[src/rtl/buf16x4_fill_ctrl_pkg.sv]
// Shared types and constants for the 16x4 line-buffer fill controller.
package buf16x4_fill_ctrl_pkg;

  typedef enum logic [2:0] {
    ST_IDLE,
    ST_FILL,
    ST_READY,
    ST_SHIFT,
    ST_REFILL,
    ST_FINISH
  } state_e;

  localparam int WORDS_PER_ROW = 4;
  localparam int BUF_ROWS      = 4;
  localparam int FILL_READS    = WORDS_PER_ROW * BUF_ROWS;

  // Buffer address layout: [8:6]=0, [5:4]=row, [3:0]=byte offset.
  localparam int BUF_ADDR_W  = 9;
  localparam int BUF_ROW_LSB = 4;
  localparam int BUF_OFS_LSB = 0;

  // Build a buffer write address from a row index and a word index.
  function automatic logic [BUF_ADDR_W-1:0] buf_addr_f(input logic [1:0] row,
                                                       input logic [1:0] word);
    logic [BUF_ADDR_W-1:0] a;
    a = '0;
    a[BUF_ROW_LSB +: 2] = row;
    a[BUF_OFS_LSB +: 4] = {word, 2'b00};
    return a;
  endfunction

endpackage

[src/rtl/buf16x4_addr_gen.sv]
// Read-address generator and write-side pipeline for the line-buffer feeder.
// Keeps a running row base (base + r*stride built by accumulation), the
// word/row issue counters, and the write address/enable delayed one cycle
// to line up with the memory read latency.
module buf16x4_addr_gen
  import buf16x4_fill_ctrl_pkg::*;
#(
  parameter int ADDR_W = 16,
  parameter int ROWS_W = 8
) (
  input  logic                  clk,
  input  logic                  rst,
  input  logic                  load,
  input  logic [ADDR_W-1:0]     base_addr,
  input  logic [ROWS_W-1:0]     row_stride,
  input  logic                  issue,
  input  logic                  refill,
  output logic [ADDR_W-1:0]     mem_addr,
  output logic                  buf_we,
  output logic [BUF_ADDR_W-1:0] buf_addr
);

  logic [ADDR_W-1:0]     row_base_q, row_base_d;
  logic [ROWS_W-1:0]     stride_q, stride_d;
  logic [1:0]            word_q, word_d;
  logic [1:0]            fill_row_q, fill_row_d;
  logic                  we_q, we_d;
  logic [BUF_ADDR_W-1:0] waddr_q, waddr_d;

  // Next-state for the accumulator, counters and delayed write controls.
  always_comb begin
    // NOTE: every variable gets a default before any branch so no latch is inferred.
    row_base_d = row_base_q;
    stride_d   = stride_q;
    word_d     = word_q;
    fill_row_d = fill_row_q;
    we_d       = issue;
    waddr_d    = issue ? buf_addr_f(refill ? 2'd3 : fill_row_q, word_q) : '0;

    if (load) begin
      row_base_d = base_addr;
      stride_d   = row_stride;
      word_d     = '0;
      fill_row_d = '0;
    end else if (issue) begin
      if (word_q == 2'(WORDS_PER_ROW - 1)) begin
        word_d     = '0;
        row_base_d = row_base_q + ADDR_W'(stride_q);
        if (!refill) begin
          fill_row_d = fill_row_q + 2'd1;
        end
      end else begin
        word_d = word_q + 2'd1;
      end
    end
  end

  // State registers; reset also kills a read in flight so it never writes.
  always_ff @(posedge clk or posedge rst) begin
    // NOTE: sequential state uses non-blocking assignments only, so every flop samples pre-edge values.
    if (rst) begin
      row_base_q <= '0;
      stride_q   <= '0;
      word_q     <= '0;
      fill_row_q <= '0;
      we_q       <= 1'b0;
      waddr_q    <= '0;
    end else begin
      row_base_q <= row_base_d;
      stride_q   <= stride_d;
      word_q     <= word_d;
      fill_row_q <= fill_row_d;
      we_q       <= we_d;
      waddr_q    <= waddr_d;
    end
  end

  // Address wraps naturally modulo 2^ADDR_W; driven to zero when idle.
  assign mem_addr = issue ? (row_base_q + ADDR_W'(word_q)) : '0;
  assign buf_we   = we_q;
  assign buf_addr = waddr_q;

endmodule

[src/rtl/buf16x4_fill_ctrl.sv]
// Upstream feeder for the 16x4 line buffer: initial 4-row fill from word
// memory, then one-row refills on each consumer next_row until the
// programmed row count is used up.
module buf16x4_fill_ctrl
  import buf16x4_fill_ctrl_pkg::*;
#(
  parameter int ADDR_W = 16,
  parameter int ROWS_W = 8
) (
  input  logic              clk,
  input  logic              rst,
  input  logic              start,
  input  logic [ADDR_W-1:0] base_addr,
  input  logic [ROWS_W-1:0] row_stride,
  input  logic [ROWS_W-1:0] num_rows,
  input  logic              next_row,
  output logic              mem_rd,
  output logic [ADDR_W-1:0] mem_addr,
  input  logic [31:0]       mem_rdata,
  output logic [31:0]       buf_wdata,
  output logic              buf_we,
  output logic [8:0]        buf_addr,
  output logic              buf_shift_up,
  output logic              buf_valid,
  output logic              done
);

  state_e            state_q, state_d;
  logic [4:0]        issue_cnt_q, issue_cnt_d;
  logic [ROWS_W-1:0] rows_fetched_q, rows_fetched_d;
  logic [ROWS_W-1:0] num_rows_q, num_rows_d;
  logic [4:0]        issue_limit;
  logic              load;
  logic              refill;

  assign issue_limit = (state_q == ST_FILL) ? 5'(FILL_READS) : 5'(WORDS_PER_ROW);
  assign refill      = (state_q == ST_REFILL);

  // Next-state and output decode; a phase ends on the cycle that carries
  // its last write with no read left to issue.
  always_comb begin
    state_d        = state_q;
    issue_cnt_d    = issue_cnt_q;
    rows_fetched_d = rows_fetched_q;
    num_rows_d     = num_rows_q;
    load           = 1'b0;
    mem_rd         = 1'b0;
    buf_shift_up   = 1'b0;
    buf_valid      = 1'b0;
    done           = 1'b0;

    case (state_q)
      ST_IDLE: begin
        if (start && (num_rows >= ROWS_W'(BUF_ROWS))) begin
          load           = 1'b1;
          num_rows_d     = num_rows;
          rows_fetched_d = '0;
          issue_cnt_d    = '0;
          state_d        = ST_FILL;
        end
      end

      ST_FILL, ST_REFILL: begin
        mem_rd = (issue_cnt_q < issue_limit);
        if (mem_rd) begin
          issue_cnt_d = issue_cnt_q + 5'd1;
        end else if (buf_we) begin
          state_d        = ST_READY;
          rows_fetched_d = (state_q == ST_FILL) ? ROWS_W'(BUF_ROWS)
                                                : rows_fetched_q + ROWS_W'(1);
        end
      end

      ST_READY: begin
        buf_valid = 1'b1;
        if (next_row) begin
          if (rows_fetched_q < num_rows_q) begin
            issue_cnt_d = '0;
            state_d     = ST_SHIFT;
          end else begin
            state_d = ST_FINISH;
          end
        end
      end

      ST_SHIFT: begin
        buf_shift_up = 1'b1;
        state_d      = ST_REFILL;
      end

      ST_FINISH: begin
        done    = 1'b1;
        state_d = ST_IDLE;
      end

      default: state_d = ST_IDLE;
    endcase
  end

  // FSM state and counters.
  always_ff @(posedge clk or posedge rst) begin
    if (rst) begin
      state_q        <= ST_IDLE;
      issue_cnt_q    <= '0;
      rows_fetched_q <= '0;
      num_rows_q     <= '0;
    end else begin
      state_q        <= state_d;
      issue_cnt_q    <= issue_cnt_d;
      rows_fetched_q <= rows_fetched_d;
      num_rows_q     <= num_rows_d;
    end
  end

  buf16x4_addr_gen #(
    .ADDR_W(ADDR_W),
    .ROWS_W(ROWS_W)
  ) u_addr_gen (
    .clk       (clk),
    .rst       (rst),
    .load      (load),
    .base_addr (base_addr),
    .row_stride(row_stride),
    .issue     (mem_rd),
    .refill    (refill),
    .mem_addr  (mem_addr),
    .buf_we    (buf_we),
    .buf_addr  (buf_addr)
  );

  // Memory data is passed straight through while writing, zero otherwise.
  assign buf_wdata = buf_we ? mem_rdata : '0;

endmodule

[config.mk]
export PLATFORM = ihp-sg13g2
export DESIGN_NAME = buf16x4_fill_ctrl
export DESIGN_NICKNAME = d
export VERILOG_FILES = /design/src/rtl/buf16x4_fill_ctrl_pkg.sv /design/src/rtl/buf16x4_addr_gen.sv /design/src/rtl/buf16x4_fill_ctrl.sv
export SDC_FILE = /design/constraint.sdc
export NUM_CORES = 1
export LEC_CHECK = 0
export BUFFER_PORTS_ARGS = -buffer_cell sg13g2_buf_2
export CAP_MARGIN = 20
export CELL_PAD_IN_SITES_DETAIL_PLACEMENT = 1
export CELL_PAD_IN_SITES_GLOBAL_PLACEMENT = 1
export CORE_UTILIZATION = 37
export CTS_CLUSTER_SIZE = 6
export DETAILED_ROUTE_END_ITERATION = 8
export HOLD_SLACK_MARGIN = 0.15
export PLACE_DENSITY = 0.78
export SLEW_MARGIN = 40
export SYNTH_ARGS = -nofsm -noshare
export SYNTH_HDL_FRONTEND = slang
export SYNTH_HIERARCHICAL = 1
export SYNTH_SLANG_ARGS = --single-unit
[constraint.sdc]
create_clock -name clk -period 1.4 [get_ports clk]
set_input_delay 0.07 -clock clk [delete_from_list [all_inputs] [get_ports clk]]
set_output_delay 0.07 -clock clk [all_outputs]
set_load 0.02 [all_outputs]
==> results of run 1 <==
cell families (layout without fill, tap and decap cells):
| group | count (synthesis) | after routing |
|---|---|---|
| xor+xnor | 26 | 26 |
| simple gates | 253 | 253 |
| buf+inv | 55 | 287 |
| flops | 57 | 57 |
| other cells | 1 | 5 |
| compound gates | 94 | 94 |
| mux | 16 | 16 |
stage by stage:
stage	setup slack (ps)	hold WS, ps	cells
finish	-61.5	217	738
global route	-175	235	738
CTS	-69.3	201	724
detailed placement	-12.6	245	657
global placement	112	236	657
floorplan	-70.8	169	506
worst max-delay path by stage:
stage | slack (ps) | cells after the start | startpoint | to
global placement | 110 | 10 | num_rows[7] | u_addr_gen/row_base_q[13]
global route | -180 | 9 | u_addr_gen/word_q[0] | mem_addr[15]
CTS | -70 | 8 | u_addr_gen/word_q[0] | mem_addr[15]
floorplan | -70 | 10 | state_q[0] | u_addr_gen/row_base_q[6]
detailed placement | -10 | 7 | u_addr_gen/row_base_q[1] | u_addr_gen/row_base_q[14]
finish | -60 | 10 | u_addr_gen/row_base_q[1] | mem_addr[15]
placed cells by master, fill, tap and decap left out, types with 3 or more instances in the layout:
master and instances:
a21o_1 6, a21oi_1 16, a21oi_2 6, a221oi_1 5, a22oi_1 14, and2_1 38
and2_2 4, and3_1 4, buf_1 55, buf_16 17, buf_2 137, buf_8 8
dfrbpq_1 46, dfrbpq_2 11, dlygate4sd3_1 34, inv_1 33, mux2_1 16, nand2_1 36
nand2b_1 12, nand3_1 17, nand3b_1 10, nand4_1 13, nor2_1 49, nor2_2 13
nor2b_1 17, nor3_1 6, nor3_2 6, nor4_1 8, nor4_2 3, o21ai_1 46
or2_1 4, or3_1 3, or4_1 3, tielo 5, xnor2_1 21, xor2_1 5
what timing repair did:
action                     4_1_cts  5_1_grt
hold endpoints to repair        37        0
gates resized for setup         19       30
hold buffers                    34        0
setup buffers                    9       15
setup endpoints to repair       20       37
pin swaps                       11       20
cell type report:
class | count | area share
clock buffers | 17 | 0.0731
multi-input cells | 389 | 0.393
clock inverters | 7 | 0.00372
flip-flops and latches | 57 | 0.274
repair buffers | 235 | 0.236
tie cells | 5 | 0.00354
inverters | 28 | 0.0156
registers in the layout, indices dropped and copies added (netlist names):
name                   cells
u_addr_gen/row_base_q     16
num_rows_q                 8
rows_fetched_q             8
u_addr_gen/buf_we          1
u_addr_gen/word_q          2
u_addr_gen/stride_q        8
u_addr_gen/fill_row_q      2
u_addr_gen/buf_addr        4
issue_cnt_q                5
state_q                    3
worst register-to-register path: cells and delay by family, from the launching register on:
family / cells / stage delay, ps
buffers and inverters: 3 / 260
AOI/OAI and AO/OA: 3 / 380
and+or+nand+nor: 3 / 400
DFF: 1 / 200
per-layer routing:
| layer | global-route usage | up-vias | wire [um] |
|---|---|---|---|
| Metal2 | 0.257 | 2043 | 12200 |
| Metal4 | 0.00208 | 5 | 796 |
| Metal1 | - | 2226 | - |
| Metal3 | 0.122 | 123 | 7670 |
| Metal5 | 0 | - | 43 |
report_power, final:
part           switching (W)  internal [W]  total, W
Sequential          0.000446       0.00306   0.00351
Clock               0.000655       0.00172   0.00238
Combinational        0.00263       0.00210   0.00473
Total                0.00373       0.00688    0.0106
==> summary.txt, run 1 <==
Status
  – Status: finished, violations left
  – Failing checks: max-fanout violations, negative setup slack

Place
  – HPWL after DPL: 15500 um
  – Placer Congestion: 0.550
  – DP Area: 8500 sq um
  – PortBufs: 124

Hold path
  – Hold Path Cell Cnt: 5
  – Hold EP: state_q[0]
  – Hold path start: start
  – Min-Delay Path Class: in2reg

Floorplanning
  – DIE AREA: 30400 sq um
  – Die width: 174 um
  – Rows: 36
  – Number of well taps: 0
  – # IOs: 130
  – Die height: 174 um
  – Core area: 18900 sq um
  – Starting Density: 0.381

Yosys
  – Unique masters post-synth: 38
  – Syn_area_per_cell: 14.3 sq um
  – Yosys top cell area share: 0.389
  – Synth Flop Type: dfrbpq_1
  – Compound-Gate Fraction of Synth Area: 0.133
  – Top cells by area, synth: dfrbpq_1, o21ai_1, nor2_1
  – Syn Std Cell Area: 7190 sq um
  – Gate Count Post-Synth: 502
  – Mux cell area share after synthesis: 0.0404
  – Largest family of logic cells by synthesized area: simple AND/OR/NAND/NOR gates
  – Synth warnings: 4
  – Synth cell count leaders: dfrbpq_1, nor2_1, o21ai_1, and2_1, nand2_1
  – Sequential share of the synthesized area: 0.389
  – Xor and xnor area share after synthesis: 0.0525
  – Simple logic cell fraction of the synthesized area: 0.321
  – Yosys reg bits: 57
  – Yosys top cell by area: dfrbpq_1

Pwr
  – Tot Pwr: 0.0106 W
  – Maximum vdd drop: 23.1 mV
  – Total leakage power: 544 nW
  – Pwr Density: 1040 nW/um^2

Clock network
  – CTS tree: built
  – CTS Buffer Depth: 2
  – CTS buffer count: 17
  – Clk sink count: 57
  – Worst-Skew Late Latency: 290 ps
  – H-tree depth: 4
  – Clock-pin slew on the worst setup and hold paths: 30 ps
  – Clock Tree Root: buf_8

STA
  – RSZ-0062 raised after global routing: true
  – Slew Limit Fails: 0
  – Fmax: 0.684 GHz
  – Total Neg Setup Slack: -120 ps
  – Max-fanout violation count: 1
  – Minimum clock period: 1460 ps
  – # setup viols final: 6
  – Worst Clk Skew: 4.56 ps
  – Tcrit/Tclk final: 1.04
  – Max_slew headroom: 0.887
  – Final Hold Violating Endpoints: 0
  – Worst Tran Pin Value: 284 ps
  – Setup slack after layout: -61.5 ps

Layout
  – # diodes: 0
  – Share of layout cells above drive strength 1: 0.290
  – Sequential cell area: 2810 sq um
  – Util after Layout: 0.543
  – Multi-input gate area: 4030 sq um
  – # nets final: 801
  – Filler instances: 1318
  – Finished layout cell area: 10200 sq um
  – P&R area growth vs syn: 42.7%

Global routing
  – Gr ovfl total: 0
  – Antenna violations before repair: 0
  – GRT Total Usage: 0.0913
  – Largest net degree at the start of global routing: 17
  – Vias in the first global route: 4455
  – First-pass GRT wire length: 31800 um

Critical path
  – Reg-to-reg startpoint: u_addr_gen/row_base_q[1]
  – R2R setup slack: 0 ps
  – Worst path bufs/invs: 4
  – CP Capture Type: primary output
  – CP peak stage delay: 200 ps
  – R2r worst-path depth: 9
  – Crit path max fanout: 3
  – Worst EP required: 1330 ps
  – Worst setup path class: reg2out
  – CP top delay family: buffers and inverters
  – Critical-path cell list: buf_1 -> a21oi_1 -> a21oi_2 -> nand4_1 -> buf_2 -> buf_1 -> nor2_2 -> xnor2_1 -> nor2_2 -> buf_8
  – Slowest library cell on the worst path: dfrbpq_2
  – WP data arrival: 1390 ps
  – Worst R2R End: u_addr_gen/row_base_q[13]
  – Startpoint class of the critical path: flop

Run
  – Max_cap viols: 0

Routing
  – Initial DRC count: 283
  – Drt pass-1 iters: 4
  – Routed WL per cell: 28.0 um
  – Remaining antenna violation count after routing: 0
  – # DRC: 0
  – Vias: 4397
  – Vias per cell: 5.96
  – Drt total wl: 20700 um
(Power assumes the default switching activity.)
==> inputs of run 2 (changes only) <==
--- a/config.mk
+++ b/config.mk
@@ -14,6 +14,8 @@
 export DETAILED_ROUTE_END_ITERATION = 8
 export HOLD_SLACK_MARGIN = 0.15
 export PLACE_DENSITY = 0.78
+export SETUP_SLACK_MARGIN = 0.3
+export SKIP_CTS_REPAIR_TIMING = 1
 export SLEW_MARGIN = 40
 export SYNTH_ARGS = -nofsm -noshare
 export SYNTH_HDL_FRONTEND = slang
==> summary.txt, run 2 (synthesis results as in run 1) <==
Status
  – Status: finished, violations left
  – Failing checks: max-fanout violations, negative setup slack

STA
  – Max_slew headroom: 0.891 (+0.00443)
  – Worst Tran Pin Value: 272 ps (-11.1 ps)
  – Hold_ws: 274 ps (+57.1 ps)
  – Fmax: 0.635 GHz (-7.2%)
  – Max-fanout violation count: 1 (unchanged)
  – Slew Limit Fails: 0 (unchanged)
  – # setup viols final: 17 (+11)
  – Final Hold Violating Endpoints: 0 (unchanged)
  – Setup slack after layout: -175 ps (-113 ps)
  – RSZ-0062 raised after global routing: true
  – Worst Clk Skew: 4.05 ps (-0.508 ps)
  – Tcrit/Tclk final: 1.12 (+0.0810)
  – Minimum clock period: 1570 ps (+113 ps)

Routing
  – Vias per cell: 6.05 (+1.5%)
  – # DRC: 0 (unchanged)
  – Routed Metal2 length: 13200 um (+8.1%)
  – Remaining antenna violation count after routing: 0 (unchanged)
  – Drt pass-1 iters: 5 (+1)
  – Initial DRC count: 354 (+25%)
  – Routed WL per cell: 29.8 um (+6.5%)
  – Metal4 WL: 1250 um (+58%)
  – Vias: 4776 (+8.6%)
  – Drt total wl: 23600 um (+14%)
  – Metal3 wire len: 9160 um (+19%)

Critical path
  – Worst EP required: 1330 ps (about the same)
  – Crit path max fanout: 6 (+3)
  – CP Capture Type: primary output
  – Startpoint class of the critical path: flop
  – CP peak stage delay: 210 ps (about the same)
  – Worst setup startpoint: u_addr_gen/row_base_q[0]
  – Critical-path cell list: nand3_1 -> a21oi_2 -> buf_2 -> nand4_1 -> nor3_1 -> xnor2_1 -> nor2_1 -> buf_2
  – Slowest library cell on the worst path: dfrbpq_2
  – Most used cell, CP: buf_2
  – Reg-to-reg startpoint: state_q[0]
  – WP data arrival: 1500 ps (+110 ps)
  – Worst setup path class: reg2out

Pwr
  – Maximum vdd drop: 15.6 mV (-32%)
  – Tot Pwr: 0.0120 W (+13%)
  – Pwr Density: 1070 nW/um^2 (+3.2%)
  – Total leakage power: 494 nW (-9.2%)

Place
  – HPWL after DPL: 15000 um (-3.8%)
  – Placer Congestion: 0.610 (+11%)
  – DP Cell Count: 660 (+0.46%)
  – PortBufs: 124 (unchanged)

Layout
  – Reg with most FFs: u_addr_gen/row_base_q
  – Filler instances: 1263 (-4.2%)
  – Post-route insts no fill: 790 (+7.0%)
  – Highest-count cells in the layout ignoring fill and taps: buf_2, buf_1, o21ai_1
  – # diodes: 0 (unchanged)
  – Share of layout cells above drive strength 1: 0.343 (+0.0531)
  – Largest register FFs: 16 (unchanged)
  – P&R area growth vs syn: 56.6%
  – # nets final: 846 (+5.6%)
  – Most common library cell in the layout ignoring fill and taps: buf_2

Hold path
  – Min-Delay Path Class: in2reg
  – Hold path start: start

Clock network
  – Clock Tree Root: buf_8
  – Clock-pin slew on the worst setup and hold paths: 30 ps (about the same)
  – CTS tree: built
  – Worst-Skew Late Latency: 300 ps (about the same)
  – Clk sink count: 57 (unchanged)
  – H-tree depth: 4 (unchanged)
  – CTS buffer count: 17 (unchanged)
  – CTS Buffer Depth: 2 (unchanged)

Floorplanning
  – Number of well taps: 0 (unchanged)
  – Die height: 174 um (unchanged)
  – Rows: 36 (unchanged)
  – Starting Density: 0.381 (unchanged)
  – # IOs: 130 (unchanged)
  – Die width: 174 um (unchanged)
  – DIE AREA: 30400 sq um (unchanged)
  – Core area: 18900 sq um (unchanged)

Global routing
  – First-pass GRT wire length: 29400 um (-7.7%)
  – Vias in the first global route: 4223 (-5.2%)
  – Gr ovfl total: 0 (unchanged)
  – Largest net degree at the start of global routing: 17 (unchanged)
  – GRT Total Usage: 0.0838 (-0.00753)
  – Antenna violations before repair: 0 (unchanged)

Run
  – Max_cap viols: 0 (unchanged)
==> run 2: layer usage <==
metal | up-vias | track usage | share of wire
Metal1 | 2326 | - | -
Metal2 | 2260 | 0.220 | 0.56
Metal3 | 190 | 0.126 | 0.39
Metal4 | 0 | 0 | 0.053
Metal5 | - | 0 | 0
==> run 2: final cells by class <==
| class | count | area (sq um) | area share |
|---|---|---|---|
| Clock buffer | 24 | 800 | 0.0711 |
| Timing Repair Buffer | 280 | 3260 | 0.290 |
| Sequential cell | 57 | 2820 | 0.250 |
| Inverter | 28 | 172 | 0.0153 |
| Clock inverter | 7 | 38.1 | 0.00339 |
| Tie cell | 5 | 36.3 | 0.00322 |
| Multi-Input combinational cell | 389 | 4130 | 0.367 |
==> run 2: worst paths after layout <==
check,to,slack (ps),depth (start not counted)
worst min-delay path,state_q[0],270,6
worst max-delay path,mem_addr[9],-170,8
min in group asynchronous,u_addr_gen/buf_we,440,3
worst min register to register,rows_fetched_q[7],310,1
worst max register to register,u_addr_gen/row_base_q[15],-60,11
max in group asynchronous,u_addr_gen/stride_q[5],540,5
==> run 2: power breakdown <==
| group | switching [W] | internal, W | total (W) |
|---|---|---|---|
| Clock | 0.000705 | 0.00178 | 0.00248 |
| Sequential | 0.000465 | 0.00306 | 0.00352 |
| Combinational | 0.00300 | 0.00301 | 0.00602 |
==> run 2: metrics by stage <==
stage	cell area [sq um]	setup TNS, ps	utilization	setup WS [ps]
2_1_floorplan	7480	-274	-	-61.8
6_report	11300	-1210	0.596	-175
5_1_grt	11300	-3900	0.596	-296
4_1_cts	9380	-4400	0.497	-281
3_3_place_gp	8540	-411	0.452	-80.5
3_5_place_dp	8540	-1590	0.452	-135
==> run 2: worst max-delay path: cells and delay by family (launching register included) <==
kind	cells	cell delay [ps]
AO/OA/AOI/OAI	1	140
buffers and inverters	2	240
AND/OR/NAND/NOR	4	530
XOR/XNOR	1	90
flip-flops	1	210
==> inputs of run 3 (changes only) <==
--- a/config.mk
+++ b/config.mk
@@ -9,13 +9,13 @@
 export CAP_MARGIN = 20
 export CELL_PAD_IN_SITES_DETAIL_PLACEMENT = 1
 export CELL_PAD_IN_SITES_GLOBAL_PLACEMENT = 1
+export CORE_MARGIN = 17
 export CORE_UTILIZATION = 37
 export CTS_CLUSTER_SIZE = 6
 export DETAILED_ROUTE_END_ITERATION = 8
 export HOLD_SLACK_MARGIN = 0.15
 export PLACE_DENSITY = 0.78
 export SETUP_SLACK_MARGIN = 0.3
-export SKIP_CTS_REPAIR_TIMING = 1
 export SLEW_MARGIN = 40
 export SYNTH_ARGS = -nofsm -noshare
 export SYNTH_HDL_FRONTEND = slang
==> summary.txt, run 3 (synthesis results as in run 1) <==
STA
  – Fmax: 0.649 GHz (+2.1%)
  – Minimum clock period: 1540 ps (-33.1 ps)
  – Setup slack after layout: -142 ps (+33.1 ps)
  – Max_slew headroom: 0.890 (-0.00102)
  – Tcrit/Tclk final: 1.10 (-0.0237)
  – Final Hold Violating Endpoints: 0 (unchanged)
  – # setup viols final: 24 (+7)
  – Worst Clk Skew: 13.9 ps (+9.82 ps)
  – Worst Tran Pin Value: 275 ps (+2.57 ps)
  – Slew Limit Fails: 0 (unchanged)
  – Max-fanout violation count: 1 (unchanged)
  – RSZ-0062 raised after global routing: true

Global routing
  – First-pass GRT wire length: 33800 um (+15%)
  – Largest net degree at the start of global routing: 17 (unchanged)
  – Gr ovfl total: 0 (unchanged)
  – Vias in the first global route: 4703 (+11%)
  – Antenna violations before repair: 0 (unchanged)
  – GRT Total Usage: 0.0981 (+0.0143)

Critical path
  – Critical-path cell list: buf_1 -> buf_8 -> nor2_2 -> o21ai_1 -> buf_1 -> buf_1 -> a221oi_1 -> xor2_1 -> or4_1 -> nand3_1
  – Startpoint class of the critical path: flop
  – Critical path depth in cells: 10 (+2)
  – R2R setup slack: -140 ps (-80 ps)
  – WP data arrival: 1720 ps (+220 ps)
  – Reg-to-reg startpoint: u_addr_gen/row_base_q[1]
  – Most used cell, CP: buf_1
  – CP Capture Type: flop
  – Worst path bufs/invs: 4 (+2)
  – CP top delay family: buffers and inverters
  – Worst setup path class: reg2reg
  – Worst EP required: 1570 ps (+240 ps)
  – CP peak stage delay: 230 ps (+20 ps)
  – R2r worst-path depth: 10 (-1)
  – Slowest library cell on the worst path: a221oi_1
  – Worst R2R End: u_addr_gen/row_base_q[4]
  – Crit path max fanout: 4 (-2)

Place
  – HPWL after DPL: 15500 um (+3.5%)
  – PortBufs: 124 (unchanged)
  – Placer Congestion: 0.621 (+1.8%)
  – DP Area: 8550 sq um (about the same)
  – DP Worst Slack: 34.5 ps (+169 ps)

Clock network
  – Clk sink count: 57 (unchanged)
  – CTS tree: built
  – CTS buffer count: 17 (unchanged)
  – H-tree depth: 4 (unchanged)
  – Worst-Skew Late Latency: 300 ps (about the same)
  – CTS Buffer Depth: 2 (unchanged)
  – Clock-pin slew on the worst setup and hold paths: 30 ps (about the same)
  – Clock Tree Root: buf_8

Hold path
  – Hold EP: state_q[0]
  – Min-Delay Path Class: in2reg
  – Hold path start: start
  – Hold Path Cell Cnt: 5 (-1)

Floorplanning
  – Starting Density: 0.381 (unchanged)
  – Rows: 36 (unchanged)
  – Die height: 173 um (-0.57%)
  – # IOs: 130 (unchanged)
  – Core area: 18900 sq um (unchanged)
  – Die width: 173 um (-0.57%)
  – DIE AREA: 30100 sq um (-1.1%)
  – Number of well taps: 0 (unchanged)

Routing
  – Routed Metal2 length: 13700 um (+3.8%)
  – # DRC: 0 (unchanged)
  – Remaining antenna violation count after routing: 0 (unchanged)
  – Drt pass-1 iters: 4 (-1)
  – Initial DRC count: 352 (-0.56%)
  – Drt total wl: 24900 um (+5.6%)
  – Routed WL per cell: 31.5 um (+5.4%)
  – Vias per cell: 6.09 (+0.71%)
  – Metal4 WL: 1290 um (+3.1%)
  – Metal3 wire len: 9960 um (+8.7%)
  – Vias: 4822 (+0.96%)

Layout
  – Most common library cell in the layout ignoring fill and taps: buf_2
  – Reg with most FFs: u_addr_gen/row_base_q
  – # nets final: 847 (+0.12%)
  – Largest register FFs: 16 (unchanged)
  – Finished layout cell area: 11300 sq um (+0.63%)
  – Share of layout cells above drive strength 1: 0.342 (-0.000866)
  – P&R area growth vs syn: 57.6%
  – # diodes: 0 (unchanged)
  – Filler instances: 1283 (+1.6%)
  – Sequential cell area: 2820 sq um (about the same)
  – Multi-input gate area: 4160 sq um (+0.70%)
  – Highest-count cells in the layout ignoring fill and taps: buf_2, buf_1, o21ai_1

Run
  – Max_cap viols: 0 (unchanged)

Pwr
  – Pwr Density: 1080 nW/um^2 (+1.5%)
  – Total leakage power: 487 nW (-1.3%)
  – Maximum vdd drop: 16.9 mV (+8.0%)
  – Tot Pwr: 0.0123 W (+2.1%)

Status
  – Failing checks: max-fanout violations, negative setup slack
  – Status: finished, violations left
-- run 3: tightest hold or removal path: stages --
cell	delay, ps
buf_2	60
o21ai_1	80
o21ai_1	130
nand2b_1	70
a21oi_1	60
-- run 3: how the worst max path moves through the flow --
stage / start / end / slack (ps)
2_1_floorplan: state_q[0] / u_addr_gen/row_base_q[6] / -60
3_3_place_gp: num_rows[7] / num_rows_q[3] / 70
3_5_place_dp: num_rows[2] / num_rows_q[5] / 30
4_1_cts: u_addr_gen/row_base_q[0] / mem_addr[10] / -80
5_1_grt: u_addr_gen/row_base_q[1] / u_addr_gen/row_base_q[14] / -240
6_report: u_addr_gen/row_base_q[1] / u_addr_gen/row_base_q[4] / -140
-- run 3: per-stage QoR --
stage / cells / setup TNS (ps) / util / hold slack, ps
2_1_floorplan: 506 / -274 / - / 169
3_3_place_gp: 661 / 0 / 0.453 / 239
3_5_place_dp: 661 / 0 / 0.453 / 243
4_1_cts: 762 / -521 / 0.564 / 160
5_1_grt: 792 / -4540 / 0.600 / 206
6_report: 792 / -2000 / 0.600 / 213
-- run 3: layer usage --
layer | up-vias | part of all wire | track usage
Metal2 | 2327 | 0.55 | 0.258
Metal4 | 0 | 0.052 | 0.00315
Metal3 | 165 | 0.40 | 0.146
Metal5 | - | 0 | 0
Metal1 | 2330 | - | -
-- run 3: report_power, final --
part | switching, W | total, W | internal, W
Sequential | 0.000478 | 0.00353 | 0.00306
Combinational | 0.00316 | 0.00625 | 0.00309
Clock | 0.000708 | 0.00249 | 0.00179
Total | 0.00434 | 0.0123 | 0.00793
-- run 3: timing repair --
item                                    4_1_cts  5_1_grt
pin swaps                                    36       32
hold endpoints to repair                     39        0
gates resized for setup                      79       58
endpoints found under the setup margin       89       74
setup buffers                                35       30
hold buffers                                 34        0
-- run 3: layout make-up --
cell class,instances,share of cell area
inverter,28,0.0151
sequential,57,0.249
tie,5,0.00320
clock buffer,25,0.0713
multi-input combinational,389,0.367
timing repair buffer,281,0.291
clock inverter,7,0.00336
